This run uses the IHP SG13G2 PDK with a modified .lib file. The gates' delay, capacitance and power values were changed, so the results differ from those of the original IHP SG13G2. The other PDK files (.lef, .gds, wire RC) are unchanged.

## config.mk

```make
export PLATFORM = ihp-sg13g2
export DESIGN_NAME = mathbox_seq
export DESIGN_NICKNAME = d
export VERILOG_FILES = /design/src/rtl/mathbox_pkg.sv /design/src/rtl/mathbox_step_wdog.sv /design/src/rtl/mathbox_seq.sv
export SDC_FILE = /design/constraint.sdc
export NUM_CORES = 1
export LEC_CHECK = 0
export BUFFER_PORTS_ARGS = -buffer_cell sg13g2_buf_2
export CAP_MARGIN = 20
export CORE_ASPECT_RATIO = 1.5
export CORE_MARGIN = 20
export CORE_UTILIZATION = 32
export DETAILED_ROUTE_END_ITERATION = 10
export GPL_ROUTABILITY_DRIVEN = 0
export LIB_FILES = /design/modified/sg13g2_stdcell_typ_1p20V_25C.lib
export PLACE_DENSITY_LB_ADDON = 0.1
export REMOVE_ABC_BUFFERS = 1
export SLEW_MARGIN = 20
export SYNTH_ARGS = -nofsm -noshare
export SYNTH_HDL_FRONTEND = slang
export SYNTH_SLANG_ARGS = --single-unit
export TNS_END_PERCENT = 1
```

## constraint.sdc

```tcl
create_clock -name clk -period 1.41 [get_ports clk]
set_clock_uncertainty 0.2 [all_clocks]
set_input_delay 0.0705 -clock clk [delete_from_list [all_inputs] [get_ports clk]]
set_output_delay 0.0705 -clock clk [all_outputs]
set_load 0.02 [all_outputs]
```

## src/rtl/mathbox_pkg.sv

```systemverilog
`default_nettype none
// ============================================================================
// Module : mathbox_pkg
// Brief  : Shared types and constants for the mathbox microsequencer.
// Rev    : 1.0
// ============================================================================
package mathbox_pkg;

  localparam int MB_ADDR_W = 8;
  localparam int MB_CMD_W  = 5;

  localparam int CTL_STOP    = 0;
  localparam int CTL_JMP     = 1;
  localparam int CTL_CONDSEL = 2;

  typedef enum logic [2:0] {
    IDLE  = 3'd0,
    MAP   = 3'd1,
    LOAD  = 3'd2,
    FETCH = 3'd3,
    EXEC  = 3'd4
  } state_t;

endpackage
`default_nettype wire

```

## src/rtl/mathbox_step_wdog.sv

```systemverilog
`default_nettype none
// ============================================================================
// Module : mathbox_step_wdog
// Brief  : Loadable step counter; flags when the next increment hits MAX_STEPS.
// Rev    : 1.0
// ============================================================================
module mathbox_step_wdog #(
  parameter int MAX_STEPS = 255,
  parameter int CNT_W     = 8
) (
  input  logic clk,
  input  logic reset_n,
  input  logic cen,
  input  logic clr,
  input  logic inc,
  output logic tc_next
);

  localparam logic [CNT_W-1:0] c_last = CNT_W'(MAX_STEPS - 1);

  logic [CNT_W-1:0] r_cnt;

  always_ff @(posedge clk or negedge reset_n) begin
    if (!reset_n) begin
      r_cnt <= '0;
    end else if (cen) begin
      if (clr) begin
        r_cnt <= '0;
      end else if (inc) begin
        r_cnt <= r_cnt + CNT_W'(1);
      end
    end
  end

  // High while the step in progress would be the MAX_STEPS-th one
  assign tc_next = (r_cnt == c_last);

endmodule
`default_nettype wire

```

## src/rtl/mathbox_seq.sv

```systemverilog
`default_nettype none
// ============================================================================
// Module : mathbox_seq
// Brief  : Mathbox microsequencer: start-map lookup, PROM stepping, watchdog.
// Rev    : 1.0
// ============================================================================
module mathbox_seq
  import mathbox_pkg::*;
#(
  parameter int ADDR_W    = MB_ADDR_W,
  parameter int CMD_W     = MB_CMD_W,
  parameter int MAX_STEPS = 255
) (
  input  logic              clk,
  input  logic              reset_n,
  input  logic              cen,
  input  logic              cmd_wr,
  input  logic [CMD_W-1:0]  cmd_idx,
  output logic [CMD_W-1:0]  map_addr,
  input  logic [ADDR_W-1:0] map_data,
  output logic [ADDR_W-1:0] rom_addr,
  output logic              rom_cs,
  input  logic [3:0]        ctl_nib,
  input  logic [3:0]        jmp_hi,
  input  logic [3:0]        jmp_lo,
  input  logic              cond_in,
  output logic              uop_valid,
  output logic              busy,
  output logic              overrun,
  output logic              wdog_err
);

  localparam int c_cnt_w = $clog2(MAX_STEPS + 1);

  state_t            r_state, w_state_nxt;
  logic [CMD_W-1:0]  r_map_addr, w_map_addr_nxt;
  logic [ADDR_W-1:0] r_rom_addr, w_rom_addr_nxt;
  logic              r_rom_cs, w_rom_cs_nxt;
  logic              r_overrun, w_overrun_nxt;
  logic              r_wdog_err, w_wdog_err_nxt;
  logic              w_cnt_clr, w_cnt_inc, w_tc;
  logic [ADDR_W-1:0] w_jmp_tgt;
  logic              w_unused_ctl;

  assign w_jmp_tgt    = ADDR_W'({jmp_hi, jmp_lo});
  assign w_unused_ctl = ctl_nib[3];

  mathbox_step_wdog #(
    .MAX_STEPS (MAX_STEPS),
    .CNT_W     (c_cnt_w)
  ) u_step_wdog (
    .clk     (clk),
    .reset_n (reset_n),
    .cen     (cen),
    .clr     (w_cnt_clr),
    .inc     (w_cnt_inc),
    .tc_next (w_tc)
  );

  always_ff @(posedge clk or negedge reset_n) begin
    if (!reset_n) begin
      r_state    <= IDLE;
      r_map_addr <= '0;
      r_rom_addr <= '0;
      r_rom_cs   <= 1'b0;
      r_overrun  <= 1'b0;
      r_wdog_err <= 1'b0;
    end else if (cen) begin
      r_state    <= w_state_nxt;
      r_map_addr <= w_map_addr_nxt;
      r_rom_addr <= w_rom_addr_nxt;
      r_rom_cs   <= w_rom_cs_nxt;
      r_overrun  <= w_overrun_nxt;
      r_wdog_err <= w_wdog_err_nxt;
    end
  end

  always_comb begin
    w_state_nxt    = r_state;
    w_map_addr_nxt = r_map_addr;
    w_rom_addr_nxt = r_rom_addr;
    w_rom_cs_nxt   = r_rom_cs;
    w_overrun_nxt  = r_overrun;
    w_wdog_err_nxt = r_wdog_err;
    w_cnt_clr      = 1'b0;
    w_cnt_inc      = 1'b0;

    // Any write outside IDLE is dropped, including the EXEC that returns to IDLE
    if (cmd_wr && (r_state != IDLE)) begin
      w_overrun_nxt = 1'b1;
    end

    case (r_state)
      IDLE: begin
        if (cmd_wr) begin
          w_map_addr_nxt = cmd_idx;
          w_overrun_nxt  = 1'b0;
          w_wdog_err_nxt = 1'b0;
          w_state_nxt    = MAP;
        end
      end
      MAP: begin
        w_state_nxt = LOAD;
      end
      LOAD: begin
        w_rom_addr_nxt = map_data;
        w_rom_cs_nxt   = 1'b1;
        w_cnt_clr      = 1'b1;
        w_state_nxt    = FETCH;
      end
      FETCH: begin
        w_state_nxt = EXEC;
      end
      EXEC: begin
        w_cnt_inc = 1'b1;
        if (ctl_nib[CTL_STOP]) begin
          w_rom_cs_nxt = 1'b0;
          w_state_nxt  = IDLE;
        end else begin
          if (ctl_nib[CTL_JMP] && (!ctl_nib[CTL_CONDSEL] || cond_in)) begin
            w_rom_addr_nxt = w_jmp_tgt;
          end else begin
            w_rom_addr_nxt = r_rom_addr + ADDR_W'(1);
          end
          if (w_tc) begin
            w_wdog_err_nxt = 1'b1;
            w_rom_cs_nxt   = 1'b0;
            w_state_nxt    = IDLE;
          end else begin
            w_state_nxt = FETCH;
          end
        end
      end
      default: begin
        w_rom_cs_nxt = 1'b0;
        w_state_nxt  = IDLE;
      end
    endcase
  end

  assign map_addr  = r_map_addr;
  assign rom_addr  = r_rom_addr;
  assign rom_cs    = r_rom_cs;
  assign uop_valid = cen && (r_state == EXEC);
  assign busy      = (r_state != IDLE);
  assign overrun   = r_overrun;
  assign wdog_err  = r_wdog_err;

endmodule
`default_nettype wire
```

## ihp-sg13g2_excerpts/config.mk

```make
# From ihp-sg13g2/config.mk (excerpt)
# A value set with ?= is a default, which the design's own settings replace.
export DONT_USE_CELLS += \
sg13g2_lgcp_1 \
sg13g2_sighold \
sg13g2_slgcp_1 \
sg13g2_dfrbp_2
export CORE_MARGIN ?= 17.5
export PLACE_DENSITY ?= 0.65
export MIN_ROUTING_LAYER    ?= Metal2
export MAX_ROUTING_LAYER    ?= Metal5
```

## ihp-sg13g2_excerpts/tech.lef

```lef
# From ihp-sg13g2/lef/sg13g2_tech.lef (excerpt)
LAYER Metal1
  TYPE ROUTING ;
  DIRECTION HORIZONTAL ;
  PITCH 0.42 ;
  WIDTH 0.16 ;
END Metal1
LAYER Metal2
  TYPE ROUTING ;
  DIRECTION VERTICAL ;
  PITCH 0.48 ;
  WIDTH 0.20 ;
END Metal2
LAYER Metal3
  TYPE ROUTING ;
  DIRECTION HORIZONTAL ;
  PITCH 0.42 ;
  WIDTH 0.20 ;
END Metal3
LAYER Metal4
  TYPE ROUTING ;
  DIRECTION VERTICAL ;
  PITCH 0.48 ;
  WIDTH 0.20 ;
END Metal4
LAYER Metal5
  TYPE ROUTING ;
  DIRECTION HORIZONTAL ;
  PITCH 0.42 ;
  WIDTH 0.20 ;
END Metal5
# From ihp-sg13g2/lef/sg13g2_stdcell.lef (excerpt)
SITE CoreSite
  CLASS CORE ;
  SIZE 0.48 BY 3.78 ;
END CoreSite
```

## ihp-sg13g2_excerpts/setRC.tcl

```tcl
# From ihp-sg13g2/setRC.tcl (excerpt)
# Resistance in kohm and capacitance in pF, per um of wire. Final timing uses extracted values instead.
set_layer_rc -layer Metal2 -resistance 2.53519E-03 -capacitance 1.69121E-04
set_layer_rc -layer Metal3 -resistance 1.54329E-03 -capacitance 1.82832E-04
set_layer_rc -layer Metal4 -resistance 6.31424E-04 -capacitance 1.66454E-04
set_layer_rc -layer Metal5 -resistance 6.84051E-04 -capacitance 8.57431E-05
set_wire_rc -signal -resistance 2.07259E-03 -capacitance 1.73072E-04
set_wire_rc -clock -resistance 2.48603E-03 -capacitance 1.44812E-04
```

## ihp-sg13g2_excerpts/modified/cells.lib

```liberty
/* modified .lib (not the original values) */
/* Excerpt of the modified library that the flow read. It holds, for a selection of cell families,
   the type with the most instances after synthesis of run 1. It also covers part of the worst setup
   path after layout of run 1. Delay tables are given for some arcs of that path, cut to the rows
   and columns near its slews and loads. Where several tables fit an arc's edges, the slowest sets
   its delay; tables that set no delay on this path are left out. The other tables are samples, cut
   to their first index points. Other cells, attributes and tables are omitted. */
/* /design/modified/sg13g2_stdcell_typ_1p20V_25C.lib (modified) */
library (sg13g2_stdcell_typ_1p20V_25C) {
  delay_model : table_lookup;
  capacitive_load_unit (1,pf);
  leakage_power_unit : "1pW";
  time_unit : "1ns";
  voltage_unit : "1V";
  nom_voltage : 1.2;
  power_lut_template (POWER_7x7ds1) {
    variable_1 : input_transition_time;
    variable_2 : total_output_net_capacitance;
  }
  lu_table_template (TIMING_DELAY_7x7ds1) {
    variable_1 : input_net_transition;
    variable_2 : total_output_net_capacitance;
  }
  power_lut_template (passive_POWER_7x1ds1) {
    variable_1 : input_transition_time;
  }
  cell (sg13g2_a21oi_1) {
    area : 9.072;
    cell_leakage_power : 139.662;
    pin (Y) {
      direction : "output";
      function : "!((A1*A2)+B1)";
    }
    pin (A1) {
      direction : "input";
      capacitance : 0.00328517;
    }
    pin (A2) {
      direction : "input";
      capacitance : 0.00332394;
    }
    pin (B1) {
      direction : "input";
      capacitance : 0.00313734;
    }
  }
  cell (sg13g2_a22oi_1) {
    area : 10.8486;
    pin (Y) {
      direction : "output";
      function : "!((A1*A2)+(B1*B2))";
      timing () {
        related_pin : "B2";
        timing_sense : negative_unate;
        timing_type : combinational;
        when : "(A1 * !A2)";
        cell_fall (TIMING_DELAY_7x7ds1) {
          index_1 ("0.0186, 0.0966, 0.174");
          index_2 ("0.001, 0.0234");
          values ( \
            "0.0352948, 0.131078", \
            "0.0610473, 0.173827", \
            "0.0756624, 0.210658" \
          );
        }
      }
    }
    pin (A1) {
      direction : "input";
      capacitance : 0.00338293;
    }
    pin (A2) {
      direction : "input";
      capacitance : 0.0033743;
    }
    pin (B1) {
      direction : "input";
      capacitance : 0.00331128;
    }
    pin (B2) {
      direction : "input";
      capacitance : 0.00328678;
    }
  }
  cell (sg13g2_and2_1) {
    area : 9.072;
    cell_leakage_power : 101.831;
    pin (X) {
      direction : "output";
      function : "(A*B)";
      timing () {
        related_pin : "A";
        timing_sense : positive_unate;
        timing_type : combinational;
        cell_rise (TIMING_DELAY_7x7ds1) {
          index_1 ("0.0186, 0.0966");
          index_2 ("0.001, 0.0234");
          values ( \
            "0.0669605, 0.136433", \
            "0.0994721, 0.169927" \
          );
        }
      }
    }
    pin (A) {
      direction : "input";
      capacitance : 0.0030765;
    }
    pin (B) {
      direction : "input";
      capacitance : 0.00306871;
    }
  }
  cell (sg13g2_buf_2) {
    area : 9.072;
    pin (X) {
      direction : "output";
      function : "A";
      timing () {
        related_pin : "A";
        timing_sense : positive_unate;
        timing_type : combinational;
        cell_fall (TIMING_DELAY_7x7ds1) {
          index_1 ("0.0186, 0.0966");
          index_2 ("0.001, 0.0468");
          values ( \
            "0.0445648, 0.0894746", \
            "0.07105, 0.116909" \
          );
        }
      }
    }
    pin (A) {
      direction : "input";
      capacitance : 0.00350981;
    }
  }
  cell (sg13g2_buf_4) {
    area : 14.5152;
    cell_leakage_power : 215.907;
    pin (X) {
      direction : "output";
      function : "A";
    }
    pin (A) {
      direction : "input";
      capacitance : 0.00496088;
    }
  }
  cell (sg13g2_dfrbpq_1) {
    area : 48.9888;
    cell_leakage_power : 520.726;
    pin (Q) {
      direction : "output";
      function : "IQ";
    }
    pin (CLK) {
      direction : "input";
      capacitance : 0.00376676;
      internal_power () {
        rise_power (passive_POWER_7x1ds1) {
          index_1 ("0.0186, 0.0966, 0.174");
          values ( \
            "0.00817463, 0.00788877, 0.00790831" \
          );
        }
      }
    }
    pin (D) {
      direction : "input";
      capacitance : 0.00193068;
    }
    pin (RESET_B) {
      direction : "input";
      capacitance : 0.00691786;
    }
    ff (IQ,IQN) {
      clear : "RESET_B'";
      clocked_on : "CLK";
      next_state : "D";
    }
  }
  cell (sg13g2_dfrbpq_2) {
    area : 50.8032;
    pin (Q) {
      direction : "output";
      function : "IQ";
      timing () {
        related_pin : "CLK";
        timing_sense : non_unate;
        timing_type : rising_edge;
        cell_fall (TIMING_DELAY_7x7ds1) {
          index_1 ("0.0186, 0.0966");
          index_2 ("0.001, 0.0468");
          values ( \
            "0.111753, 0.153543", \
            "0.13693, 0.178672" \
          );
        }
      }
    }
    pin (CLK) {
      direction : "input";
      capacitance : 0.00377952;
    }
    pin (D) {
      direction : "input";
      capacitance : 0.00193566;
    }
    pin (RESET_B) {
      direction : "input";
      capacitance : 0.00697778;
    }
    ff (IQ,IQN) {
      clear : "RESET_B'";
      clocked_on : "CLK";
      next_state : "D";
    }
  }
  cell (sg13g2_inv_1) {
    area : 5.4432;
    cell_leakage_power : 46.6224;
    pin (Y) {
      direction : "output";
      function : "!(A)";
      timing () {
        related_pin : "A";
        timing_sense : negative_unate;
        timing_type : combinational;
        cell_rise (TIMING_DELAY_7x7ds1) {
          index_1 ("0.0186, 0.0966");
          index_2 ("0.001, 0.0234, 0.039");
          values ( \
            "0.0146009, 0.0602768, 0.0909773", \
            "0.0282817, 0.0904391, 0.122363" \
          );
        }
      }
    }
    pin (A) {
      direction : "input";
      capacitance : 0.00312552;
    }
  }
  cell (sg13g2_mux2_1) {
    area : 18.144;
    cell_leakage_power : 236.485;
    pin (X) {
      direction : "output";
      function : "(!S*A0)+(S*A1)";
      timing () {
        related_pin : "A0";
        timing_sense : positive_unate;
        timing_type : combinational;
        cell_rise (TIMING_DELAY_7x7ds1) {
          index_1 ("0.0186, 0.0966");
          index_2 ("0.001, 0.0234, 0.039");
          values ( \
            "0.0723191, 0.136964, 0.177597", \
            "0.104828, 0.169777, 0.210499" \
          );
        }
      }
      internal_power () {
        related_pin : "S";
        rise_power (POWER_7x7ds1) {
          index_1 ("0.0186, 0.0966, 0.174");
          index_2 ("0.001, 0.0234, 0.039");
          values ( \
            "0.00953061, 0.00993024, 0.00995911", \
            "0.0094347, 0.00981407, 0.00987539", \
            "0.00940194, 0.00970697, 0.00977165" \
          );
        }
      }
    }
    pin (A0) {
      direction : "input";
      capacitance : 0.00283616;
    }
    pin (A1) {
      direction : "input";
      capacitance : 0.0029423;
    }
    pin (S) {
      direction : "input";
      capacitance : 0.00515132;
    }
  }
  cell (sg13g2_nand2_1) {
    area : 7.2576;
    cell_leakage_power : 95.0574;
    pin (Y) {
      direction : "output";
      function : "!(A*B)";
    }
    pin (A) {
      direction : "input";
      capacitance : 0.00372285;
    }
    pin (B) {
      direction : "input";
      capacitance : 0.00384177;
    }
  }
  cell (sg13g2_nand2b_2) {
    area : 14.5152;
    pin (Y) {
      direction : "output";
      function : "!(!A_N*B)";
      timing () {
        related_pin : "A_N";
        timing_sense : positive_unate;
        timing_type : combinational;
        cell_fall (TIMING_DELAY_7x7ds1) {
          index_1 ("0.0186, 0.0966");
          index_2 ("0.001, 0.0468");
          values ( \
            "0.0808451, 0.180704", \
            "0.117492, 0.217566" \
          );
        }
      }
    }
    pin (A_N) {
      direction : "input";
      capacitance : 0.00283759;
    }
    pin (B) {
      direction : "input";
      capacitance : 0.0072442;
    }
  }
  cell (sg13g2_nor2_1) {
    area : 7.2576;
    cell_leakage_power : 64.6803;
    pin (Y) {
      direction : "output";
      function : "!(A+B)";
      timing () {
        related_pin : "B";
        timing_sense : negative_unate;
        timing_type : combinational;
        cell_rise (TIMING_DELAY_7x7ds1) {
          index_1 ("0.0186, 0.0966, 0.174");
          index_2 ("0.001, 0.0234");
          values ( \
            "0.0336715, 0.15949", \
            "0.0554024, 0.193029", \
            "0.0671405, 0.224627" \
          );
        }
      }
      internal_power () {
        related_pin : "B";
        rise_power (POWER_7x7ds1) {
          index_1 ("0.0186, 0.0966");
          index_2 ("0.001, 0.0234");
          values ( \
            "0.00161027, 0.00191146", \
            "0.00155014, 0.00172886" \
          );
        }
      }
    }
    pin (A) {
      direction : "input";
      capacitance : 0.00301027;
    }
    pin (B) {
      direction : "input";
      capacitance : 0.00288987;
    }
  }
  cell (sg13g2_o21ai_1) {
    area : 9.072;
    cell_leakage_power : 70.9184;
    pin (Y) {
      direction : "output";
      function : "!((A1+A2)*B1)";
      timing () {
        related_pin : "A2";
        timing_sense : negative_unate;
        timing_type : combinational;
        cell_rise (TIMING_DELAY_7x7ds1) {
          index_1 ("0.0186, 0.0966");
          index_2 ("0.001, 0.0234");
          values ( \
            "0.0415235, 0.153618", \
            "0.0624072, 0.178914" \
          );
        }
      }
    }
    pin (A1) {
      direction : "input";
      capacitance : 0.00316926;
    }
    pin (A2) {
      direction : "input";
      capacitance : 0.00314016;
    }
    pin (B1) {
      direction : "input";
      capacitance : 0.00301705;
    }
  }
  cell (sg13g2_or2_1) {
    area : 9.072;
    cell_leakage_power : 72.3838;
    pin (X) {
      direction : "output";
      function : "(A+B)";
    }
    pin (A) {
      direction : "input";
      capacitance : 0.00318469;
    }
    pin (B) {
      direction : "input";
      capacitance : 0.00296328;
    }
  }
  cell (sg13g2_or2_2) {
    area : 10.8864;
    pin (X) {
      direction : "output";
      function : "(A+B)";
      timing () {
        related_pin : "B";
        timing_sense : positive_unate;
        timing_type : combinational;
        cell_fall (TIMING_DELAY_7x7ds1) {
          index_1 ("0.0186, 0.0966");
          index_2 ("0.001, 0.0468");
          values ( \
            "0.116512, 0.196639", \
            "0.15153, 0.231907" \
          );
        }
      }
    }
    pin (A) {
      direction : "input";
      capacitance : 0.00316836;
    }
    pin (B) {
      direction : "input";
      capacitance : 0.00294588;
    }
  }
  cell (sg13g2_xnor2_1) {
    area : 14.5152;
    cell_leakage_power : 109.07;
    pin (Y) {
      direction : "output";
      function : "!(A^B)";
      timing () {
        related_pin : "A";
        timing_sense : non_unate;
        timing_type : combinational;
        cell_rise (TIMING_DELAY_7x7ds1) {
          index_1 ("0.0186, 0.0966, 0.174");
          index_2 ("0.001, 0.0234, 0.039");
          values ( \
            "0.0369893, 0.126762, 0.187916", \
            "0.0557177, 0.148636, 0.210038", \
            "0.0673521, 0.16753, 0.229461" \
          );
        }
      }
    }
    pin (A) {
      direction : "input";
      capacitance : 0.00758942;
    }
    pin (B) {
      direction : "input";
      capacitance : 0.00686922;
    }
  }
}
```

Results with the modified .lib:
The excerpt's cells in the synthesized netlist of run 1
{"lib_cell": "dfrbpq_1", "count": 27, "area_um2": 1322.7}
{"lib_cell": "nor2_1", "count": 17, "area_um2": 123.4}
{"lib_cell": "mux2_1", "count": 12, "area_um2": 217.7}
{"lib_cell": "o21ai_1", "count": 12, "area_um2": 108.9}
{"lib_cell": "nand2_1", "count": 11, "area_um2": 79.8}
{"lib_cell": "inv_1", "count": 8, "area_um2": 43.5}
{"lib_cell": "xnor2_1", "count": 7, "area_um2": 101.6}
{"lib_cell": "a21oi_1", "count": 7, "area_um2": 63.5}
{"lib_cell": "a22oi_1", "count": 3, "area_um2": 32.5}
{"lib_cell": "and2_1", "count": 3, "area_um2": 27.2}
{"lib_cell": "or2_1", "count": 3, "area_um2": 27.2}
{"lib_cell": "buf_4", "count": 2, "area_um2": 29.0}
{"lib_cell": "nand2b_2", "count": 2, "area_um2": 29.0}
{"lib_cell": "or2_2", "count": 1, "area_um2": 10.9}
{"lib_cell": "other types (17)", "count": 41, "area_um2": 495.3}
{"lib_cell": "total", "count": 156, "area_um2": 2712.4}

Cell delays on the worst setup path of the routed design of run 1
Loads are pin plus wire capacitance. Wire resistance can move a delay away from a plain table lookup.
{"block": "layout_launch", "path_kind": "flip-flop to flip-flop", "launch_clk_at_ns": 0.1442}
{"lib_cell": "dfrbpq_2", "arc": "CLK -> Q", "edges": "rise -> fall", "input_wire_delay_ns": 0.0000, "input_slew_ns": 0.0395, "load_cap_pF": 0.0361, "arc_delay_ns": 0.1503, "out_arrival_ns": 0.2945}
{"lib_cell": "nand2b_2", "arc": "A_N -> Y", "edges": "fall -> fall", "input_wire_delay_ns": 0.0004, "input_slew_ns": 0.0454, "load_cap_pF": 0.0250, "arc_delay_ns": 0.1455, "out_arrival_ns": 0.4404}
{"lib_cell": "or2_2", "arc": "B -> X", "edges": "fall -> fall", "input_wire_delay_ns": 0.0004, "input_slew_ns": 0.0895, "load_cap_pF": 0.0152, "arc_delay_ns": 0.1733, "out_arrival_ns": 0.6141}
{"lib_cell": "buf_2", "arc": "A -> X", "edges": "fall -> fall", "input_wire_delay_ns": 0.0002, "input_slew_ns": 0.0510, "load_cap_pF": 0.0352, "arc_delay_ns": 0.0888, "out_arrival_ns": 0.7030}
{"lib_cell": "nor2_1", "arc": "B -> Y", "edges": "fall -> rise", "input_wire_delay_ns": 0.0010, "input_slew_ns": 0.0486, "load_cap_pF": 0.0041, "arc_delay_ns": 0.0598, "out_arrival_ns": 0.7638}
{"lib_cell": "a22oi_1", "arc": "B2 -> Y", "edges": "rise -> fall", "input_wire_delay_ns": 0.0000, "input_slew_ns": 0.0530, "load_cap_pF": 0.0035, "arc_delay_ns": 0.0582, "out_arrival_ns": 0.8221}
{"lib_cell": "dlygate4sd3_1", "arc": "A -> X", "edges": "fall -> fall", "input_wire_delay_ns": 0.0000, "input_slew_ns": 0.0523, "load_cap_pF": 0.0060, "arc_delay_ns": 0.2885, "out_arrival_ns": 1.1106}
{"lib_cell": "o21ai_1", "arc": "A2 -> Y", "edges": "fall -> rise", "input_wire_delay_ns": 0.0001, "input_slew_ns": 0.0330, "load_cap_pF": 0.0037, "arc_delay_ns": 0.0590, "out_arrival_ns": 1.1696}
{"block": "layout_path_end", "arrival_ns": 1.1697, "t_required_ns": 1.2711, "setup_slack_ns": 0.1014}

Results with the modified .lib:
==> results by group, run 1 <==
Run status
  • Status: finished, final reports clean

CTS
  • Clk pin slew, worst setup/hold paths: roughly 0.04 ns
  • H-tree depth: 2
  • CTS tree: built
  • Clock tree buffer depth: 2
  • Later-pin clock latency in the skew report: about 0.15 ns
  • Clock Tree Root: buf_4
  • CTS sink count: 27
  • TritonCTS Buffers: 5

Finish
  • Post-Layout Cell Count: 240
  • Layout fillers: between 500 and 600
  • P&R area growth vs syn: 33.91%
  • Fraction of layout cells with a size suffix above 1: around 28%
  • # diodes: 0
  • Multi-input gate area: 0.001310 mm2
  • NumNets Final: about 270
  • Seq. cell area: 0.001325 mm2

Drt
  • TritonRoute pass-1 iters: 4
  • Vias post-DR: between 1,000 and 1,500
  • Routed wire length per instance: 24.56 um
  • Routed Antenna Nets: 0
  • DRT iter0 DRCs: 52
  • Routed WL: 5894 um
  • Via density: about 5.6
  • DRC viols: 0

Critical path
  • CP Launch Type: register
  • Setup slack, reg-to-reg: roughly 0.10 ns
  • WP data required: roughly 1.3 ns
  • Reg2reg start: r_state[1]$_DFFE_PN0P_
  • Critical path endpoint category: register
  • CP arrival: 1.17 ns
  • Worst R2R Path Depth: 7
  • Crit Path Max Fanout: 8
  • Reg2reg end: rom_addr[0]$_DFFE_PN0P_
  • Critical path class: register to register

Power
  • Clock power frac: a little under an eighth
  • Switching Share: a little under two fifths
  • Power per cell area: 671.0 mW/mm2
  • VDD IR max: just under 8000 uV
  • Sequential share of power: 51.4%
  • Pleak: about 240 nW
  • Pint: 1.531 mW
  • Comb pwr share: 37.1%
  • Sw Pwr: just over 0.9 mW

Floorplan
  • Die H: ~150 um
  • Ports: 48
  • Die X: 115.2 um
  • Cell row count: 29
  • Initial Util: around a third
  • Placeable Area: about 0.008 mm2
  • N_taps: 0
  • Die footprint: approximately 0.018 mm2

Global route
  • Vias in the first global route: 1,402
  • First-pass GRT wire length: roughly 9000 um
  • GR Overflow Total: 0
  • Maximum number of pins on one net before global-route repair: 9
  • Initial antenna violation count: 0
  • Total track usage: 4.673%

Synth
  • XOR/XNOR Fraction of Synth Area: a little under 7%
  • Post-synthesis compound-gate area fraction: under 10%
  • Mux share of post-synthesis cell area: between 10% and 20%
  • Largest family of logic cells by synthesized area: simple AND/OR/NAND/NOR gates
  • Post-Synthesis Cells: 156
  • Sequential fraction of the synthesis area: between 40% and 50%
  • Synth unique cells: 31
  • FF+latch count, synth: 27
  • Primary FF master, synth: dfrbpq_1
  • Synth Cell Area: 0.002713 mm2
  • Yosys warns: 1
  • Simple-gate portion of the synthesized area: 21.61%
  • Syn Area/Cell: roughly 17 um2

Worst hold path
  • Hold path cells: 2
  • Min-Delay Path Class: register to register
  • Min-delay src: overrun$_DFFE_PN0P_
  • Worst hold endpoint: overrun$_DFFE_PN0P_

STA
  • Max-fanout violation count: 0
  • Tcrit/Tclk final: between 90% and 100%
  • Fin. max-slew vios: 0
  • Setup_tns: 0 ns
  • Setup violators final: 0
  • Final Hold Vio Count: 0
  • Final Critical Period: around 1.3 ns
  • Fmax: around 760 MHz
  • Worst Hold Margin: about 0.017 ns
  • RSZ-0062 raised after global routing: no
  • Worst slew margin: between 80% and 90%
  • Worst-Margin Slew: ~0.28 ns

Placed design
  • Placed cell count: 210
  • PortBufs: 46
  • DP HPWL: ~4800 um

Flow run
  • Max_cap viols: 0
[metal layers]
metal | global-route usage (%) | wire [um]
Metal5 | 0 | 0
Metal4 | 0 | 99
Metal3 | 7.065 | 2430
Metal2 | 12.06 | 3363
[cell type report]
type,count,share of cell area [%]
Clock buffer,6,2.248
Inverter,8,1.199
Timing Repair Buffer,81,24.03
Sequential cell,27,36.46
Multi-Input combinational cell,118,36.06
[through the flow]
step / power (mW) / setup slack [ns] / util, % / cell area, um2
finish: 2.437 / 0.1015 / 44.25 / 3632
detailed placement: 2.141 / 0.2062 / 38.66 / 3173
floorplan: 1.810 / 0.2913 / - / 2676
CTS: 2.462 / 0.02257 / 44.03 / 3614
global route: 2.597 / 0.02188 / 44.25 / 3632
global placement: 2.111 / 0.2011 / 38.66 / 3173
[cells in the final DEF, fill, tap and decap left out, types with 3 or more instances in the layout]
cell / n
buf_4: 5
and2_1: 3
nand2b_1: 4
inv_1: 8
mux2_1: 12
nor3_1: 6
dlygate4sd3_1: 22
or2_1: 3
nand2_1: 11
xnor2_1: 7
buf_2: 48
mux2_2: 3
nand4_1: 3
a21o_1: 3
dfrbpq_1: 26
a21oi_1: 7
nand3_1: 3
buf_1: 12
a22oi_1: 3
o21ai_1: 12
nor2_1: 17
xor2_1: 6
[flip-flops by register name, indices dropped and copies added, names as in the netlist]
signal             cells
map_addr               5
u_step_wdog.r_cnt      8
r_state                3
overrun                1
rom_cs                 1
rom_addr               8
wdog_err               1
[how the worst max path moves through the flow]
stage / start / end / slack [ns] / cells past startpoint
global route: r_state[1]$_DFFE_PN0P_ / rom_addr[0]$_DFFE_PN0P_ / 0.02 / 7
detailed placement: r_state[1]$_DFFE_PN0P_ / rom_addr[2]$_DFFE_PN0P_ / 0.21 / 4
floorplan: rom_addr[0]$_DFFE_PN0P_ / rom_addr[7]$_DFFE_PN0P_ / 0.29 / 5
finish: r_state[1]$_DFFE_PN0P_ / rom_addr[0]$_DFFE_PN0P_ / 0.10 / 7
global placement: u_step_wdog.r_cnt[2]$_DFFE_PN0P_ / rom_cs$_DFFE_PN0P_ / 0.20 / 5
CTS: r_state[1]$_DFFE_PN0P_ / rom_addr[0]$_DFFE_PN0P_ / 0.02 / 7
[cells by family (layout without fill, tap and decap cells)]
| family | count (synthesis) | after routing |
|---|---|---|
| and+or+nand+nor | 64 | 64 |
| DFF | 27 | 27 |
| AOI/OAI and AO/OA | 26 | 26 |
| muxes | 15 | 15 |
| xor gates and xnor gates | 13 | 13 |
| buffers and inverters | 11 | 95 |
[worst max-delay path, cell delays in order, from the launching register on]
cell and delay, ns:
dfrbpq_2 0.15, nand2b_2 0.15, or2_2 0.17, buf_2 0.09, nor2_1 0.06, a22oi_1 0.06
dlygate4sd3_1 0.29, o21ai_1 0.06
[cells in the mapped netlist (2+ instances only)]
master,number,area (um2)
xor2_1,6,87.09
nand2b_1,4,36.29
or3_2,2,29.03
a22oi_1,3,32.55
nand3_1,3,27.22
a21o_1,3,38.10
a21oi_1,7,63.50
buf_4,2,29.03
or2_1,3,27.22
nand2_2,2,21.77
o21ai_1,12,108.9
and2_1,3,27.22
inv_1,8,43.55
nor3_1,6,54.43
nand4_1,3,32.66
nand2_1,11,79.83
mux2_1,12,217.7
nand2b_2,2,29.03
mux2_2,3,59.88
xnor2_1,7,101.6
dfrbpq_1,27,1323
nor2_1,17,123.4
nor2_2,2,21.77
[power groups by stage]
stage / clock [mW] / combinational [mW] / sequential (mW)
final: 0.281 / 0.904 / 1.25
after detailed placement: 0 / 0.877 / 1.26
after global routing: 0.317 / 0.996 / 1.28
after global placement: 0 / 0.861 / 1.25
after floorplan: 0 / 0.475 / 1.33
after CTS: 0.293 / 0.915 / 1.25
[repair_timing]
action                                  4_1_cts  5_1_grt
setup buffers                                 0        2
hold endpoints to repair                     20        0
resized for setup                             0        2
endpoints found under the setup margin        0        1
hold buffers                                 22        0
(Power assumes the default switching activity.)
==> run 2, diff against run 1 <==
--- a/config.mk
+++ b/config.mk
@@ -12,6 +12,7 @@
 export CORE_UTILIZATION = 32
 export DETAILED_ROUTE_END_ITERATION = 10
 export GPL_ROUTABILITY_DRIVEN = 0
+export HOLD_SLACK_MARGIN = 0.1
 export LIB_FILES = /design/modified/sg13g2_stdcell_typ_1p20V_25C.lib
 export PLACE_DENSITY_LB_ADDON = 0.1
 export REMOVE_ABC_BUFFERS = 1
==> constraint.sdc (replaced) <==
create_clock -name clk -period 1.41 [get_ports clk]
set_clock_uncertainty 0.2 [all_clocks]
set_input_delay 0.141 -clock clk [delete_from_list [all_inputs] [get_ports clk]]
set_output_delay 0.141 -clock clk [all_outputs]
set_load 0.02 [all_outputs]
Results with the modified .lib:
==> run 2 against run 1 <==
Against the previous run:
- global-route usage increased by 0.45 points
- die area unchanged
- sequential share of layout area decreased by 3.9 points
- final area increased by 12%
- worst hold slack improved by 0.082 ns
- count of clock-buffer cells in the layout unchanged
- register-to-register slack got worse by 0.08 ns
- combinational power increased by 19%
- sequential power about the same
- worst setup slack got worse by 0.083 ns
- final cell count increased by 11%
- maximum frequency decreased by 6.0%
==> results by group, run 2 (same netlist as run 1, synthesis figures left out) <==
Run status
  • Status: finished, final reports clean

CTS
  • Clock tree buffer depth: 2 (unchanged)
  • Clk pin slew, worst setup/hold paths: 0.04 ns (about the same)
  • CTS tree: built
  • H-tree depth: 2 (unchanged)
  • Clock Tree Root: buf_4
  • TritonCTS Buffers: 5 (unchanged)
  • Later-pin clock latency in the skew report: 0.15 ns (about the same)
  • CTS sink count: 27 (unchanged)

STA
  • Final Critical Period: 1.392 ns (+0.08349 ns)
  • Setup violators final: 0 (unchanged)
  • Max-fanout violation count: 0 (unchanged)
  • Fmax: 718.4 MHz (-6.0%)
  • Tcrit/Tclk final: 98.73% (+5.9 points)
  • Worst Hold Margin: 0.09941 ns (+0.08232 ns)
  • RSZ-0062 raised after global routing: yes
  • Fin. max-slew vios: 0 (unchanged)
  • Worst slew margin: 87.50% (-1.2 points)
  • Final Hold Vio Count: 0 (unchanged)
  • Worst-Margin Slew: 0.3135 ns (+0.02900 ns)
  • Setup_tns: 0 ns (unchanged)

Floorplan
  • N_taps: 0 (unchanged)
  • Die X: 115.2 um (unchanged)
  • Cell row count: 29 (unchanged)
  • Initial Util: 33.05% (unchanged)
  • Die H: 152.8 um (unchanged)
  • Ports: 48 (unchanged)
  • Placeable Area: 0.008208 mm2 (unchanged)
  • Die footprint: 0.01759 mm2 (unchanged)

Flow run
  • Max_cap viols: 0 (unchanged)

Drt
  • DRT iter0 DRCs: 73 (+40%)
  • Routed WL: 6419 um (+8.9%)
  • Routed wire length per instance: 24.13 um (-1.7%)
  • Vias post-DR: 1,409 (+5.4%)
  • Via density: 5.297 (-4.9%)
  • Routed Antenna Nets: 0 (unchanged)
  • TritonRoute pass-1 iters: 4 (unchanged)
  • DRC viols: 0 (unchanged)

Critical path
  • Max stage delay on crit path: 0.27 ns (-0.02 ns)
  • Critical path class: input pin to register
  • Reg2reg start: r_state[1]$_DFFE_PN0P_
  • WP data required: 1.28 ns (about the same)
  • Worst setup path startpoint: cen
  • Crit Path Max Fanout: 6 (-2)
  • Most Frequent Cell on Critical Path: dlygate4sd3_1
  • Crit path buffers/inverters: 4 (+2)
  • Crit path max-delay family: buffers and inverters
  • Critical path endpoint category: register
  • Slowest CP cell: dlygate4sd3_1
  • Critical path cell sequence: dlygate4sd3_1 > buf_2 > inv_1 > nor2_1 > nand2_2 > mux2_2 > or2_1 > dlygate4sd3_1
  • CP Launch Type: input pin
  • CP arrival: 1.27 ns (+0.10 ns)

Placed design
  • DP HPWL: 4738 um (-0.89%)
  • Placed cell count: 210 (unchanged)
  • Placed Instance Area: 0.003173 mm2 (unchanged)
  • PortBufs: 46 (unchanged)

Finish
  • P&R area growth vs syn: 49.83%
  • NumNets Final: 297 (+9.6%)
  • Final Cell Area: 0.004064 mm2 (+12%)
  • Fraction of layout cells with a size suffix above 1: 25.56% (-2.4 points)
  • Seq. cell area: 0.001323 mm2 (-0.14%)
  • # diodes: 0 (unchanged)
  • Multi-input gate area: 0.001319 mm2 (+0.69%)
  • Layout fillers: 504 (-4.0%)
  • Commonest non-fill, non-tap cells in the layout: 48 x buf_2, 48 x dlygate4sd3_1, 27 x dfrbpq_1, 17 x nor2_1
  • Post-Layout Cell Count: 266 (+11%)

Power
  • VDD IR max: 3102 uV (-60%)
  • Power per cell area: 643.3 mW/mm2 (-4.1%)
  • Pleak: 224.6 nW (-6.8%)

Global route
  • Initial antenna violation count: 0 (unchanged)
  • GR Overflow Total: 0 (unchanged)
  • First-pass GRT wire length: 9734 um (+7.8%)
  • Vias in the first global route: 1,485 (+5.9%)
  • Total track usage: 5.121% (+0.45 points)
  • Maximum number of pins on one net before global-route repair: 9 (unchanged)

Worst hold path
  • Min-delay src: rom_addr[5]$_DFFE_PN0P_
  • Min-Delay Path Class: register to register
-- run 2: changes by cell type in the layout (fill, tap and decap cells not counted) --
cell / change
dlygate4sd3_1: +26
a21o_1: -1
a21o_2: +1
dfrbpq_2: -1
nor3_1: -1
nor3_2: +1
dfrbpq_1: +1
-- run 2: layer usage --
| metal | GRT usage (%) | up-vias | wire, um |
|---|---|---|---|
| Metal1 | - | 781 | - |
| Metal2 | 13.50 | 616 | 3787 |
| Metal3 | 7.512 | 12 | 2574 |
| Metal4 | 0 | 0 | 57 |
| Metal5 | 0 | - | 0 |
-- run 2: path summary, 6_finish.rpt --
path	end	slack [ns]	cells after the start
worst max-delay path	rom_addr[6]$_DFFE_PN0P_	0.02	8
worst min-delay path	rom_addr[5]$_DFFE_PN0P_	0.1	2
worst max register to register	rom_addr[6]$_DFFE_PN0P_	0.02	7
worst min register to register	rom_addr[5]$_DFFE_PN0P_	0.1	2
max in group asynchronous	rom_cs$_DFFE_PN0P_	0.53	3
min in group asynchronous	map_addr[4]$_DFFE_PN0P_	0.23	2
-- run 2: through the flow --
stage / util (%) / setup WS [ns] / power [mW]
final: 49.51 / 0.01797 / 2.615
after detailed placement: 38.66 / 0.2203 / 2.140
after global routing: 49.51 / -0.02625 / 2.780
after floorplan: - / 0.2690 / 1.810
after global placement: 38.66 / 0.1960 / 2.111
after CTS: 49.20 / 0.02352 / 2.624
-- run 2: what timing repair did --
action,CTS,global route
endpoints found under the hold margin,31,0
setup buffers,0,2
gates resized for setup,0,3
endpoints found under the setup margin,0,8
hold buffers,48,0
-- run 2: tightest hold or removal path, cell delays in order, from the launching register on --
cell,delay (ns)
dfrbpq_1,0.16
nand2_1,0.05
nand3b_1,0.07
-- run 2: where the power goes --
| group | internal (mW) | switching, mW |
|---|---|---|
| combinational | 0.528 | 0.555 |
| sequential | 1.05 | 0.198 |
| clock | 0.0862 | 0.199 |
| total | 1.66 | 0.952 |
-- run 2: layout make-up --
type	instances	area share, %
clock buffers	6	2.009
repair buffers	107	31.92
multi-input cells	118	32.46
inverters	8	1.071
flip-flops and latches	27	32.54
==> run 3, diff against run 2 <==
==> constraint.sdc (replaced) <==
create_clock -name clk -period 1.41 [get_ports clk]
set_clock_uncertainty 0.2 [all_clocks]
set_input_delay 0.282 -clock clk [delete_from_list [all_inputs] [get_ports clk]]
set_output_delay 0.282 -clock clk [all_outputs]
set_load 0.02 [all_outputs]
Results with the modified .lib:
==> run 3 against run 2 <==
Against the previous run:
- final area shrank 7.1%
- maximum frequency up 5.1%
- register-to-register slack better by 0.07 ns
- first-iteration DRC count is 32% lower
- combinational power about the same
- final cell count is 6.4% lower
- sequential share of layout area up 2.6 points
- worst setup slack improved by 0.067 ns
- flip-flop and latch count did not move
- worst hold slack improved by 0.0036 ns
==> results by group, run 3 (same netlist as run 1, synthesis figures left out) <==
STA
  • Fin. max-slew vios: 0 (unchanged)
  • Setup violators final: 0 (unchanged)
  • Fmax: 754.8 MHz (+5.1%)
  • Tcrit/Tclk final: 93.96% (-4.8 points)
  • Final Critical Period: 1.325 ns (-0.06715 ns)
  • Max-fanout violation count: 0 (unchanged)
  • Final Hold Vio Count: 0 (unchanged)
  • RSZ-0062 raised after global routing: no
  • Worst slew margin: 89.48% (+2.0 points)
  • Setup_tns: 0 ns (unchanged)
  • PnR worst setup slack: 0.08512 ns (+0.06715 ns)
  • Worst-Margin Slew: 0.2637 ns (-0.04986 ns)

Drt
  • DRT iter0 DRCs: 50 (-32%)
  • Via density: 5.398 (+1.9%)
  • Routed WL: 6272 um (-2.3%)
  • Routed wire length per instance: 25.19 um (+4.4%)
  • Routed Antenna Nets: 0 (unchanged)
  • Routed wl Metal4: 31 um (-46%)
  • TritonRoute pass-1 iters: 4 (unchanged)
  • Vias post-DR: 1,344 (-4.6%)
  • Routed wl Metal3: 2477 um (-3.8%)
  • DRT Metal2 WL: 3763 um (-0.63%)
  • DRC viols: 0 (unchanged)

CTS
  • TritonCTS Buffers: 5 (unchanged)
  • Clk pin slew, worst setup/hold paths: 0.04 ns (about the same)
  • Clock Tree Root: buf_4
  • Later-pin clock latency in the skew report: 0.15 ns (about the same)
  • H-tree depth: 2 (unchanged)
  • CTS tree: built
  • Clock tree buffer depth: 2 (unchanged)
  • CTS sink count: 27 (unchanged)

Global route
  • GR Overflow Total: 0 (unchanged)
  • Vias in the first global route: 1,467 (-1.2%)
  • First-pass GRT wire length: 9770 um (+0.37%)
  • Total track usage: 5.027% (-0.094 points)
  • Maximum number of pins on one net before global-route repair: 9 (unchanged)
  • Initial antenna violation count: 0 (unchanged)

Critical path
  • Critical path cell sequence: buf_1 > or3_2 > nor2_2 > mux2_1 > dlygate4sd3_1
  • Critical path endpoint category: register
  • Crit path buffers/inverters: 2 (-2)
  • CP arrival: 1.20 ns (-0.07 ns)
  • Crit path max-delay family: buffers and inverters
  • WP data required: 1.28 ns (about the same)
  • Max stage delay on crit path: 0.28 ns (about the same)
  • Critical path class: register to register
  • Crit Path Max Fanout: 7 (+1)
  • CP Launch Type: register
  • Slowest CP cell: dlygate4sd3_1

Worst hold path
  • Min-Delay Path Class: register to register

Finish
  • Layout fillers: 519 (+3.0%)
  • Fin util: 45.98% (-3.5 points)
  • Fraction of layout cells with a size suffix above 1: 26.91% (+1.3 points)
  • NumNets Final: 280 (-5.7%)
  • # diodes: 0 (unchanged)
  • Post-Layout Cell Count: 249 (-6.4%)
  • Multi-input gate area: 0.001315 mm2 (-0.28%)
  • Commonest non-fill, non-tap cells in the layout: 47 x buf_2, 30 x dlygate4sd3_1, 26 x dfrbpq_1, 17 x nor2_1, 14 x buf_1
  • Commonest non-fill, non-tap cell in the layout: buf_2
  • Seq. cell area: 0.001325 mm2 (+0.14%)
  • P&R area growth vs syn: 39.13%

Floorplan
  • Die H: 152.8 um (unchanged)
  • Die X: 115.2 um (unchanged)
  • Placeable Area: 0.008208 mm2 (unchanged)
  • Die footprint: 0.01759 mm2 (unchanged)
  • Initial Util: 33.05% (unchanged)
  • N_taps: 0 (unchanged)
  • Cell row count: 29 (unchanged)
  • Ports: 48 (unchanged)

Placed design
  • PortBufs: 46 (unchanged)
  • Place WS: 0.1779 ns (-0.04237 ns)
  • Placed cell count: 210 (unchanged)
  • DP HPWL: 4815 um (+1.6%)

Power
  • Total power: 2.638 mW (+0.90%)
  • VDD IR max: 2718 uV (-12%)
  • Power per cell area: 699.0 mW/mm2 (+8.7%)
  • Pleak: 235.4 nW (+4.8%)

Run status
  • Status: finished, final reports clean

Flow run
  • Max_cap viols: 0 (unchanged)
[run 3: per-stage QoR]
stage          hold WS [ns]  area, um2
2_1_floorplan      0.007793       2676
3_3_place_gp        0.01300       3173
3_5_place_dp       0.008742       3173
4_1_cts              0.1014       3745
5_1_grt              0.1167       3774
6_report             0.1030       3774
[run 3: repair_timing]
item	CTS	global route
gates resized for setup	0	2
hold buffers	30	0
setup buffers	0	3
hold endpoints to repair	25	0
setup endpoints to repair	0	2
[run 3: per-layer routing]
layer / up-vias / share of wire, % / track usage (%)
Metal4: 0 / 0.49 / 0
Metal3: 8 / 39 / 7.023
Metal1: 743 / - / -
Metal5: - / 0 / 0
Metal2: 593 / 60 / 13.69
[run 3: final cells by class]
cell class / count / share of cell area [%]
timing repair buffer: 90 / 26.73
inverter: 8 / 1.154
sequential: 27 / 35.10
clock buffer: 6 / 2.163
multi-input combinational: 118 / 34.86
[run 3: power breakdown]
group          internal, mW  total [mW]  switching [mW]
logic                 0.549        1.11           0.557
registers              1.05        1.24           0.194
clock network        0.0862       0.287           0.201
[run 3: final timing paths]
kind	from	end	slack [ns]	cells after the start
max in group asynchronous	reset_n	rom_cs$_DFFE_PN0P_	0.39	3
hold reg to reg	u_step_wdog.r_cnt[4]$_DFFE_PN0P_	u_step_wdog.r_cnt[5]$_DFFE_PN0P_	0.10	2
setup / recovery	r_state[0]$_DFFE_PN0P_	map_addr[4]$_DFFE_PN0P_	0.09	5
hold / removal	u_step_wdog.r_cnt[4]$_DFFE_PN0P_	u_step_wdog.r_cnt[5]$_DFFE_PN0P_	0.10	2
setup reg to reg	r_state[0]$_DFFE_PN0P_	map_addr[4]$_DFFE_PN0P_	0.09	5
min in group asynchronous	reset_n	map_addr[4]$_DFFE_PN0P_	0.36	2
[run 3: worst register-to-register path: cells and delay by family, from the launching register on]
kind,cells,stage delay [ns]
buffers and inverters,2,0.36
flip-flops,1,0.15
multiplexers,1,0.20
AND/OR/NAND/NOR,2,0.36
